$ cat src/rtl/shiftbuffer_drain.sv
`default_nettype none
// ============================================================================
// Module   : shiftbuffer_drain
// Desc     : Consumer end of the shiftbuffer stall interface. Buffers words in
//            a first-word-fall-through FIFO and drives the upstream stall
//            from occupancy with hysteresis. Optional statistics outputs are
//            enabled by defining SHIFTBUFFER_DRAIN_STATS_EN.
// Revision : 1.0 - initial release
// ============================================================================
module shiftbuffer_drain #(
    parameter int p_width  = 32,
    parameter int p_depth  = 4,
    parameter int p_resume = 1
) (
    input  logic                       i_clk,
    input  logic                       i_rst_n,
    input  logic [p_width-1:0]         in,
    input  logic                       in_valid,
    output logic                       o_stall,
    output logic [p_width-1:0]         out,
    output logic                       out_valid,
    input  logic                       out_ready,
`ifdef SHIFTBUFFER_DRAIN_STATS_EN
    output logic [31:0]                o_stall_cycles,
    output logic [$clog2(p_depth):0]   o_max_level,
`endif
    output logic [$clog2(p_depth):0]   o_level
);

    localparam int PW = $clog2(p_depth);
    localparam int LW = PW + 1;
    localparam logic [LW-1:0] c_full   = LW'(p_depth);
    localparam logic [LW-1:0] c_resume = LW'(p_resume);

    if ((p_depth < 2) || ((p_depth & (p_depth - 1)) != 0) || (p_resume >= p_depth)) begin : g_bad_params
        $fatal(1, "shiftbuffer_drain: illegal p_depth/p_resume combination");
    end

    typedef enum logic [0:0] {
        ST_RUN   = 1'b0,
        ST_STALL = 1'b1
    } state_t;

    state_t             r_state;
    state_t             w_state_next;
    logic [p_width-1:0] r_mem [p_depth];
    logic [PW-1:0]      r_wr_ptr;
    logic [PW-1:0]      r_rd_ptr;
    logic [LW-1:0]      r_count;
    logic [LW-1:0]      w_count_next;
    logic               w_acc;
    logic               w_pop;

    // Acceptance looks at the registered state so a word held during a stall
    // is captured exactly once, on the first cycle after the stall releases.
    assign w_acc        = in_valid && (r_state == ST_RUN);
    assign out_valid    = (r_count != '0);
    assign w_pop        = out_valid && out_ready;
    assign w_count_next = r_count + LW'(w_acc) - LW'(w_pop);

    assign out     = out_valid ? r_mem[r_rd_ptr] : '0;
    assign o_level = r_count;
    assign o_stall = (r_state == ST_STALL);

    always_ff @(posedge i_clk) begin
        if (w_acc) begin
            r_mem[r_wr_ptr] <= in;
        end
    end

    always_ff @(posedge i_clk or negedge i_rst_n) begin
        if (!i_rst_n) begin
            r_wr_ptr <= '0;
            r_rd_ptr <= '0;
            r_count  <= '0;
        end else begin
            if (w_acc) begin
                r_wr_ptr <= r_wr_ptr + 1'b1;
            end
            if (w_pop) begin
                r_rd_ptr <= r_rd_ptr + 1'b1;
            end
            r_count <= w_count_next;
        end
    end

    always_ff @(posedge i_clk or negedge i_rst_n) begin
        if (!i_rst_n) begin
            r_state <= ST_RUN;
        end else begin
            r_state <= w_state_next;
        end
    end

    always_comb begin
        w_state_next = r_state;
        case (r_state)
            ST_RUN: begin
                if (w_count_next == c_full) begin
                    w_state_next = ST_STALL;
                end
            end
            ST_STALL: begin
                if (w_count_next <= c_resume) begin
                    w_state_next = ST_RUN;
                end
            end
            default: w_state_next = ST_RUN;
        endcase
    end

`ifdef SHIFTBUFFER_DRAIN_STATS_EN
    logic [31:0]   r_stall_cycles;
    logic [LW-1:0] r_max_level;

    always_ff @(posedge i_clk or negedge i_rst_n) begin
        if (!i_rst_n) begin
            r_stall_cycles <= '0;
            r_max_level    <= '0;
        end else begin
            if ((r_state == ST_STALL) && (r_stall_cycles != 32'hFFFF_FFFF)) begin
                r_stall_cycles <= r_stall_cycles + 32'd1;
            end
            if (w_count_next > r_max_level) begin
                r_max_level <= w_count_next;
            end
        end
    end

    assign o_stall_cycles = r_stall_cycles;
    assign o_max_level    = r_max_level;
`endif

endmodule
`default_nettype wire

$ cat config.mk
export PLATFORM = ihp-sg13g2
export DESIGN_NAME = shiftbuffer_drain
export DESIGN_NICKNAME = d
export VERILOG_FILES = /design/src/rtl/shiftbuffer_drain.sv
export SDC_FILE = /design/constraint.sdc
export NUM_CORES = 1
export LEC_CHECK = 0
export BUFFER_PORTS_ARGS = -buffer_cell sg13g2_buf_2
export CAP_MARGIN = 20
export CELL_PAD_IN_SITES_DETAIL_PLACEMENT = 0
export CELL_PAD_IN_SITES_GLOBAL_PLACEMENT = 1
export CORE_MARGIN = 25
export CORE_UTILIZATION = 50
export DETAILED_ROUTE_END_ITERATION = 10
export PLACE_DENSITY_LB_ADDON = 0.1
export SYNTH_ARGS = -nofsm -noshare
export SYNTH_HDL_FRONTEND = slang
export SYNTH_SLANG_ARGS = --single-unit
$ cat constraint.sdc
create_clock -name i_clk -period 1.15 [get_ports i_clk]
set_input_delay 0.23 -clock i_clk [delete_from_list [all_inputs] [get_ports i_clk]]
set_output_delay 0.23 -clock i_clk [all_outputs]
set_load 0.1 [all_outputs]
==> summary.txt, run 1 <==
Outcome
  • Outcome: complete, but fails checks
  • Violated checks: max-fanout violations, negative setup slack

Timing
  • Period utilisation layout: 125.6%
  • Fin Setup TNS: -8627 ps
  • Final setup vio count: 33
  • Fmax: 692.1 MHz
  • Relative slew slack: 91.26%
  • Hold Vio Cnt, Final: 0
  • Setup ws final: -294.8 ps
  • Post-layout min period: 1445 ps
  • Final Max Slew Viols: 0
  • Fin Clk Skew: 7.207 ps
  • RSZ-0062 raised after global routing: true
  • Max-fanout violation count: 1
  • Worst-margin pin slew: 219.0 ps

CTS
  • Clock root cell: buf_8
  • # hold bufs at CTS: 0
  • Clk buf depth: 3
  • Clk slew on worst S/H paths: 30 ps
  • # clock sinks: 136
  • CTS buffer count: 49
  • Worst-Skew Late Latency: 370 ps
  • TritonCTS clock tree: done
  • Htree depth: 5

Logic synthesis
  • Yosys cell types: 28
  • Leading area contributor after synthesis: dfrbpq_1
  • Mean post-synth cell area: 28.66 sq um
  • Most frequent cell after synthesis: dfrbpq_1
  • Yosys synthesis warning count: 1
  • Syn Inst Count: 396
  • Yosys top cell area share: 58.71%
  • Post-Syn Area: 0.01135 sq mm
  • Seq/Total Area, Yosys: 58.71%
  • Synth top cells by count: dfrbpq_1, mux2_1, and2_1, mux4_1, buf_8
  • Seq cells post-synth: 136
  • Ranking of synthesized cells by area: dfrbpq_1, mux2_1, mux4_1
  • Main synth FF type: dfrbpq_1

Route
  • DR WL Metal3: 8644 microns
  • Routed Metal4 length: 142 microns
  • DRC: 0
  • Routed Metal2 length: 11,170 microns
  • DRT iter0 DRCs: 130
  • First-pass iteration count of the detailed router: 4
  • Post-route ant nets: 0
  • Detailed Route WL: 19,960 microns
  • Highest metal used: Metal4
  • Via density: 5.478
  • Vias: 3,714
  • WL per Instance: 29.44 microns

Worst setup path
  • Crit Path Class: register to output port
  • Worst setup SP type: register
  • CP Capture Type: output port
  • Critical Path RT: 920 ps
  • Crit Path Max Fanout: 6
  • CP arrival: 1210 ps

Finish
  • # nets final: 708
  • ANT cells: 0
  • Share of cells above drive strength 1: 30.53%
  • Fillers: 848
  • Area Overhead vs Synth: 44.92%
  • Final non-filler cell total: 678

Placement
  • IO buf count: 72
  • Pre-CTS WS: -21.24 ps
  • Placer Congestion: 0.5243
  • Placed Cells incl. Taps: 613
  • Detailed placement HPWL: 14,580 microns

GRT
  • Largest net degree at the start of global routing: 17
  • Global Route Usage Sum: 6.951%
  • Initial antenna violation count: 0
  • Vias in the first global route: 4,305
  • First-pass GRT wire length: 30,900 microns
  • GRT overflow: 0

Die
  • Die area: 0.04026 sq mm
  • Ports: 73
  • DIE WIDTH: 200.7 microns
  • Core Rows: 39
  • Core Box Area: 0.02208 sq mm
  • Die Span Y: 200.7 microns
  • Initial core utilization: 51.41%
  • Tapcell count: 0

Job
  • Maxcap violations: 0

Hold path
  • Hold crit path type: primary input to register
==> worst paths after layout <==
check	start	end	slack, ps	cells after the start
worst max-delay path	r_rd_ptr[0]	out[1]	-290	5
worst min-delay path	in[4]	r_mem[3][4]	80	2
worst max register to register	o_stall	r_mem[2][25]	80	5
worst min register to register	r_mem[1][5]	r_mem[1][5]	310	1
max in group asynchronous	i_rst_n	r_rd_ptr[1]	1000	1
min in group asynchronous	i_rst_n	o_stall	130	1
==> final cells by class <==
cell class	instances	area (sq um)	share of cell area, %
Clock buffer	49	1504	9.145
Clock inverter	8	43.55	0.2648
Inverter	3	16.33	0.09928
Multi-Input combinational cell	228	4295	26.11
Sequential cell	136	6672	40.56
Tie cell	128	929.0	5.648
Timing Repair Buffer	126	2988	18.17
==> critical path: stages (launching register included) <==
cell	delay, ps
dfrbpq_2	200
buf_8	100
buf_8	100
mux4_1	230
and2_2	120
buf_16	100
==> cell usage in the layout (no fill, tap or decap) <==
cell / synthesis / final
a21oi_1: 1 / 1
and2_2: 0 / 32
and3_1: 1 / 1
buf_1: 7 / 11
buf_16: 0 / 56
buf_2: 7 / 44
buf_4: 2 / 4
buf_8: 12 / 60
dfrbpq_1: 136 / 131
dfrbpq_2: 0 / 5
inv_1: 3 / 11
mux2_1: 128 / 128
mux4_1: 32 / 32
nand2_1: 1 / 1
nand2_2: 1 / 1
nand2b_1: 2 / 2
nand3_1: 4 / 4
nand3b_1: 3 / 3
nand4_1: 1 / 1
nor2_1: 1 / 1
nor2_2: 2 / 2
nor2b_1: 2 / 2
nor2b_2: 1 / 1
nor3_1: 2 / 2
nor3_2: 2 / 2
o21ai_1: 4 / 4
or3_1: 1 / 1
tiehi: 1 / 128
xnor2_1: 6 / 6
xor2_1: 1 / 1
==> metal layers <==
layer | global-route usage [%] | up-vias
Metal1 | - | 2021
Metal2 | 17.46 | 1672
Metal3 | 11.03 | 21
Metal4 | 0 | 0
Metal5 | 0 | -
==> metrics by stage <==
step / hold slack (ps) / utilization, % / area (sq um)
5_1_grt: 47.38 / 74.50 / 16450
4_1_cts: 56.35 / 74.29 / 16400
2_1_floorplan: 298.5 / - / 12460
3_5_place_dp: 309.1 / 66.31 / 14640
6_report: 76.08 / 74.50 / 16450
3_3_place_gp: 307.7 / 66.31 / 14640
==> state kept, by name, indices dropped and copies added (netlist names) <==
signal	flops
r_rd_ptr	2
o_level	3
r_mem	128
o_stall	1
r_wr_ptr	2
==> kinds of logic after synthesis <==
group,Yosys count,synth area share [%]
other cells,1,0.06395
simple gates,56,4.828
xor+xnor,7,0.8953
mux,160,31.21
flops,136,58.71
compound gates,5,0.3997
buf+inv,31,3.901
==> repair_timing <==
action	4_1_cts	5_1_grt
endpoints found under the setup margin	35	62
setup buffers	7	1
gates resized for setup	17	6
pin swaps	8	3
Power of run 1 is left out: the tool's default activity adds up to more than one toggle a clock period on the data nets, which glitch-free logic cannot reach.
==> inputs of run 2 (changes only) <==
--- a/config.mk
+++ b/config.mk
@@ -13,4 +13,5 @@
 export CORE_UTILIZATION = 50
 export DETAILED_ROUTE_END_ITERATION = 10
+export MAX_ROUTING_LAYER = Metal4
 export PLACE_DENSITY_LB_ADDON = 0.1
 export SYNTH_ARGS = -nofsm -noshare
==> constraint.sdc (replaced) <==
create_clock -name i_clk -period 1.15 [get_ports i_clk]
set_input_delay 0.2875 -clock i_clk [delete_from_list [all_inputs] [get_ports i_clk]]
set_output_delay 0.2875 -clock i_clk [all_outputs]
set_load 0.1 [all_outputs]
==> run 2 against run 1 <==
Against the previous run: the flow still finishes with violations (max-fanout violations, negative setup slack); wire length is 0.64% higher; hold slack better by 51 ps; global-route usage is 2.7 points higher; clock skew is 2.1 ps higher; cell count is 0.59% lower; clock-buffer cell count stayed put; critical path depth stayed put; first-iteration DRC count is 14% higher; highest routed layer unchanged.
==> summary.txt, run 2 (synthesis gave the netlist of run 1 again) <==
Outcome
  • Outcome: complete, but fails checks
  • Violated checks: max-fanout violations, negative setup slack

Worst setup path
  • CP Depth: 5
  • CP peak stage delay: 230 ps
  • R2r worst-path depth: 5
  • Worst setup SP type: register
  • Critical Path RT: 860 ps
  • CP Capture Type: output port
  • Crit Path Max Fanout: 7
  • Top cell family by delay on the critical path: buffers and inverters
  • Slowest CP cell: mux4_1
  • WP buf/inv: 3
  • Most used cell, CP: buf_16
  • CP arrival: 1190 ps
  • Crit path cell chain: buf_16, buf_8, mux4_1, and2_2, buf_16
  • Crit Path Class: register to output port

GRT
  • Initial antenna violation count: 0
  • Largest net degree at the start of global routing: 17
  • Metal4 usage: 0%
  • GRT overflow: 0
  • Gr busiest metal: Metal2
  • First-pass GRT wire length: 30,970 microns
  • GRT Metal3 Usage: 11.36%
  • GRT Metal2 Usage: 17.17%
  • Vias in the first global route: 4,363
  • Global Route Usage Sum: 9.668%

Die
  • Die Span Y: 200.7 microns
  • Core Rows: 39
  • Initial core utilization: 51.41%
  • Ports: 73
  • Die area: 0.04026 sq mm
  • Tapcell count: 0
  • Core Box Area: 0.02208 sq mm
  • DIE WIDTH: 200.7 microns

Timing
  • Max-fanout violation count: 1
  • Post-layout min period: 1481 ps
  • Fin Clk Skew: 9.325 ps
  • Final setup vio count: 33
  • Setup ws final: -330.6 ps
  • Fin Setup TNS: -9965 ps
  • Fmax: 675.4 MHz
  • Final hold slack: 127.0 ps
  • Relative slew slack: 90.00%
  • Hold Vio Cnt, Final: 0
  • Worst-margin pin slew: 250.8 ps
  • RSZ-0062 raised after global routing: true
  • Period utilisation layout: 128.7%
  • Final Max Slew Viols: 0

Hold path
  • Hold crit path type: primary input to register
  • Hold Path Depth: 2

CTS
  • Clk buf depth: 3
  • Clock root cell: buf_8
  • Clk slew on worst S/H paths: 20 ps
  • Worst-Skew Late Latency: 370 ps
  • CTS buffer count: 49
  • # clock sinks: 136
  • TritonCTS clock tree: done
  • Htree depth: 5

Finish
  • Commonest non-fill, non-tap cells in the layout: dfrbpq_1, mux2_1, tiehi, buf_16, buf_8
  • Area Overhead vs Synth: 45.58%
  • Footprint of the multi-input gates: 0.004296 sq mm
  • Max reg flops: 128
  • # nets final: 704
  • Commonest non-fill, non-tap cell in the layout: dfrbpq_1
  • ANT cells: 0
  • Top reg by flops: r_mem
  • Share of cells above drive strength 1: 31.16%
  • Register area: 0.006672 sq mm
  • Fillers: 822

Route
  • DRC: 0
  • Detailed Route WL: 20,090 microns
  • Via density: 5.540
  • WL per Instance: 29.80 microns
  • First-pass iteration count of the detailed router: 4
  • DRT iter0 DRCs: 148
  • Post-route ant nets: 0
  • Vias: 3,734

Job
  • Maxcap violations: 0

Placement
  • Pre-CTS WS: -57.00 ps
  • Detailed placement HPWL: 14,720 microns
  • IO buf count: 72
  • Placer Congestion: 0.6357
run 2: cell count changes in the layout (fill, tap and decap cells not counted):
cell	delta
buf_1	-6
or3_2	+1
buf_8	-4
buf_4	+2
or3_1	-1
buf_16	+4
run 2: final cells by class:
| class | instances | share of cell area [%] |
|---|---|---|
| flip-flops and latches | 136 | 40.38 |
| multi-input cells | 228 | 26.00 |
| repair buffers | 122 | 18.53 |
| clock buffers | 49 | 9.104 |
| tie cells | 128 | 5.623 |
| clock inverters | 8 | 0.2636 |
| inverters | 3 | 0.09884 |
run 2: stage by stage:
step	instances	util (%)	instance area, sq um
final	674	74.84	16520
after global routing	674	74.84	16520
after CTS	674	74.82	16520
after detailed placement	616	67.01	14790
after global placement	616	67.01	14790
after floorplan	523	-	12460
run 2: final timing paths:
kind / startpoint / slack (ps) / to
worst max-delay path: r_rd_ptr[0] / -330 / out[0]
min in group asynchronous: i_rst_n / 190 / o_stall
worst max register to register: o_stall / 110 / o_level[2]
worst min-delay path: in[19] / 130 / r_mem[3][19]
max in group asynchronous: i_rst_n / 940 / r_rd_ptr[0]
worst min register to register: r_mem[3][21] / 310 / r_mem[3][21]
run 2: layer usage:
metal / vias to the layer above / routed length, microns / share of wire (%)
Metal2: 1696 / 10950 / 55
Metal4: 0 / 147 / 0.73
Metal1: 2019 / - / -
Metal5: - / 0 / 0
Metal3: 19 / 8985 / 45
run 2: timing repair:
action	CTS	global route
setup buffers	1	0
endpoints found under the setup margin	36	34
pin swaps	11	1
resized for setup	16	2
hold buffers	0	0
Power of run 2 is left out for the same reason.
==> inputs of run 3 (changes only) <==
Settings changed: ABC_AREA from default to 1, BUFFER_PORTS_ARGS -buffer_cell sg13g2_buf_2 to default, CORE_UTILIZATION 50 to 49, DONT_BUFFER_PORTS from default to 1.
==> run 3 against run 2 <==
Against the previous run: via count is 49% higher; critical path type unchanged; first-iteration DRC count is 73% higher; maximum frequency is 0.31% lower; register-to-register slack worse by 160 ps; the flow still finishes with violations (max-fanout violations, negative setup slack); cell count is 53% higher; critical endpoint unchanged; area after synthesis is 4.0% higher.
==> summary.txt, run 3 <==
Worst setup path
  • Crit Path Max Fanout: 4
  • Slowest CP cell: dfrbpq_2
  • CP Capture Type: output port
  • CP peak stage delay: 210 ps
  • Crit path cell chain: inv_4, buf_4, buf_2, nand2b_1, nand3_1, a21oi_2, buf_8
  • Crit Path Class: register to output port
  • CP arrival: 1200 ps
  • Critical Path RT: 860 ps
  • Worst setup SP type: register

Logic synthesis
  • Synth top cells by count: o21ai_1, dfrbpq_1, nand2_1
  • Yosys synthesis warning count: 1
  • Yosys cell types: 19
  • Yosys top cell area share: 56.46%
  • Most frequent cell after synthesis: o21ai_1
  • Ranking of synthesized cells by area: dfrbpq_1, o21ai_1, nand2_1
  • Post-Syn Area: 0.01180 sq mm
  • Leading area contributor after synthesis: dfrbpq_1
  • Seq/Total Area, Yosys: 56.46%
  • Mean post-synth cell area: 15.78 sq um
  • Main synth FF type: dfrbpq_1
  • Seq cells post-synth: 136
  • Syn Inst Count: 748

CTS
  • # clock sinks: 136
  • Clock root cell: buf_8
  • Htree depth: 5
  • TritonCTS clock tree: done
  • CTS buffer count: 49
  • Clk slew on worst S/H paths: 30 ps
  • Worst-Skew Late Latency: 370 ps
  • Clk buf depth: 3

Die
  • Die area: 0.04210 sq mm
  • DIE WIDTH: 205.2 microns
  • Ports: 73
  • Core Box Area: 0.02337 sq mm
  • Core Rows: 40
  • Tapcell count: 0
  • Initial core utilization: 50.50%
  • Die Span Y: 205.2 microns

Route
  • Post-route ant nets: 0
  • DRT iter0 DRCs: 256
  • First-pass iteration count of the detailed router: 4
  • Via density: 5.404
  • Detailed Route WL: 23,510 microns
  • WL per Instance: 22.85 microns
  • Vias: 5,561
  • DRC: 0

Timing
  • Final setup vio count: 35
  • RSZ-0062 raised after global routing: true
  • Final Max Slew Viols: 0
  • Post-layout min period: 1485 ps
  • Fin Clk Skew: 7.175 ps
  • Fmax: 673.3 MHz
  • Hold Vio Cnt, Final: 0
  • Setup ws final: -335.2 ps
  • Worst-margin pin slew: 266.7 ps
  • Relative slew slack: 89.36%
  • Period utilisation layout: 129.1%
  • Max-fanout violation count: 1

Finish
  • Top reg by flops: r_mem
  • Register area: 0.006673 sq mm
  • Footprint of the multi-input gates: 0.004467 sq mm
  • Area Overhead vs Synth: 39.13%
  • ANT cells: 0
  • Commonest non-fill, non-tap cell in the layout: o21ai_1
  • Fillers: 1,094
  • Max reg flops: 128
  • Share of cells above drive strength 1: 22.25%
  • # nets final: 1,058
  • Commonest non-fill, non-tap cells in the layout: o21ai_1, nand2_1, dfrbpq_1, tiehi, buf_8
  • Non-Filler Cell Area, Final: 0.01642 sq mm

Outcome
  • Violated checks: max-fanout violations, negative setup slack
  • Outcome: complete, but fails checks

GRT
  • Vias in the first global route: 5,718
  • Largest net degree at the start of global routing: 17
  • Initial antenna violation count: 0
  • Global Route Usage Sum: 10.32%
  • GRT overflow: 0
  • First-pass GRT wire length: 36,680 microns

Job
  • Maxcap violations: 0

Hold path
  • Hold crit path type: primary input to register

Placement
  • IO buf count: 0
  • Placer Congestion: 0.6287
  • Detailed placement HPWL: 17,070 microns
  • Post-Place Cell Area: 0.01420 sq mm
[run 3: changes by cell type in the layout (fill, tap and decap cells not counted), moves of 34 or more]
cell | previous run | this run
o21ai_1 | 4 | 161
nand2_1 | 1 | 132
mux2_1 | 128 | 0
inv_1 | 11 | 79
nand2b_1 | 2 | 64
a21oi_2 | 0 | 52
buf_1 | 5 | 44
buf_16 | 60 | 21
nand3_1 | 4 | 38
[run 3: stage by stage]
| stage | setup slack (ps) | cells | utilization [%] | setup TNS [ps] | hold WS [ps] |
|---|---|---|---|---|---|
| 5_1_grt | -432.4 | 1029 | 70.26 | -12910 | 70.61 |
| 2_1_floorplan | -295.9 | 875 | - | -9943 | 265.4 |
| 4_1_cts | -359.5 | 1015 | 69.28 | -11060 | 1.898 |
| 6_report | -335.2 | 1029 | 70.26 | -9987 | 84.66 |
| 3_3_place_gp | 28.42 | 954 | 60.77 | 0 | 275.3 |
| 3_5_place_dp | -15.09 | 954 | 60.77 | -59.33 | 278.8 |
[run 3: metal layers]
layer	GRT usage (%)	wire [microns]	up-vias
Metal5	-	0	-
Metal4	0.1570	502	0
Metal1	-	-	2973
Metal3	11.77	9983	84
Metal2	18.64	13030	2504
[run 3: layout make-up]
cell class / count / share of cell area (%)
inverters: 76 / 2.707
repair buffers: 150 / 14.31
multi-input cells: 481 / 27.21
clock inverters: 8 / 0.2652
flip-flops and latches: 136 / 40.65
tie cells: 128 / 5.658
clock buffers: 50 / 9.205
[run 3: cell families (layout without fill, tap and decap cells)]
| logic type | Yosys count | count (layout) | share of synthesized area, % |
|---|---|---|---|
| AO/OA/AOI/OAI | 228 | 228 | 17.62 |
| buffers and inverters | 130 | 284 | 7.995 |
| other | 1 | 128 | 0.06150 |
| XOR/XNOR | 7 | 7 | 0.8610 |
| AND/OR/NAND/NOR | 246 | 246 | 17.00 |
| flip-flops | 136 | 136 | 56.46 |
[run 3: timing repair]
item                                    CTS  global route
pin swaps                                28            29
hold buffers                              0             1
setup buffers                             3            14
endpoints found under the setup margin   37            62
hold endpoints to repair                  0             8
gates resized for setup                  54            23
[run 3: path summary, 6_finish.rpt]
check,start,to,slack [ps],depth (start not counted)
min in group asynchronous,i_rst_n,r_rd_ptr[1],620,1
hold reg to reg,r_mem[2][25],r_mem[2][25],290,2
max in group asynchronous,i_rst_n,o_level[1],510,1
setup reg to reg,o_level[2],o_stall,-50,11
setup / recovery,r_rd_ptr[0],out[0],-340,7
hold / removal,in[11],r_mem[3][11],80,2
[run 3: critical path: cells and delay by family, from the launching register on]
kind,cells,cell delay (ps)
AND/OR/NAND/NOR,2,150
buffers and inverters,4,360
AO/OA/AOI/OAI,1,100
flip-flops,1,210
Power of run 3 is left out for the same reason.
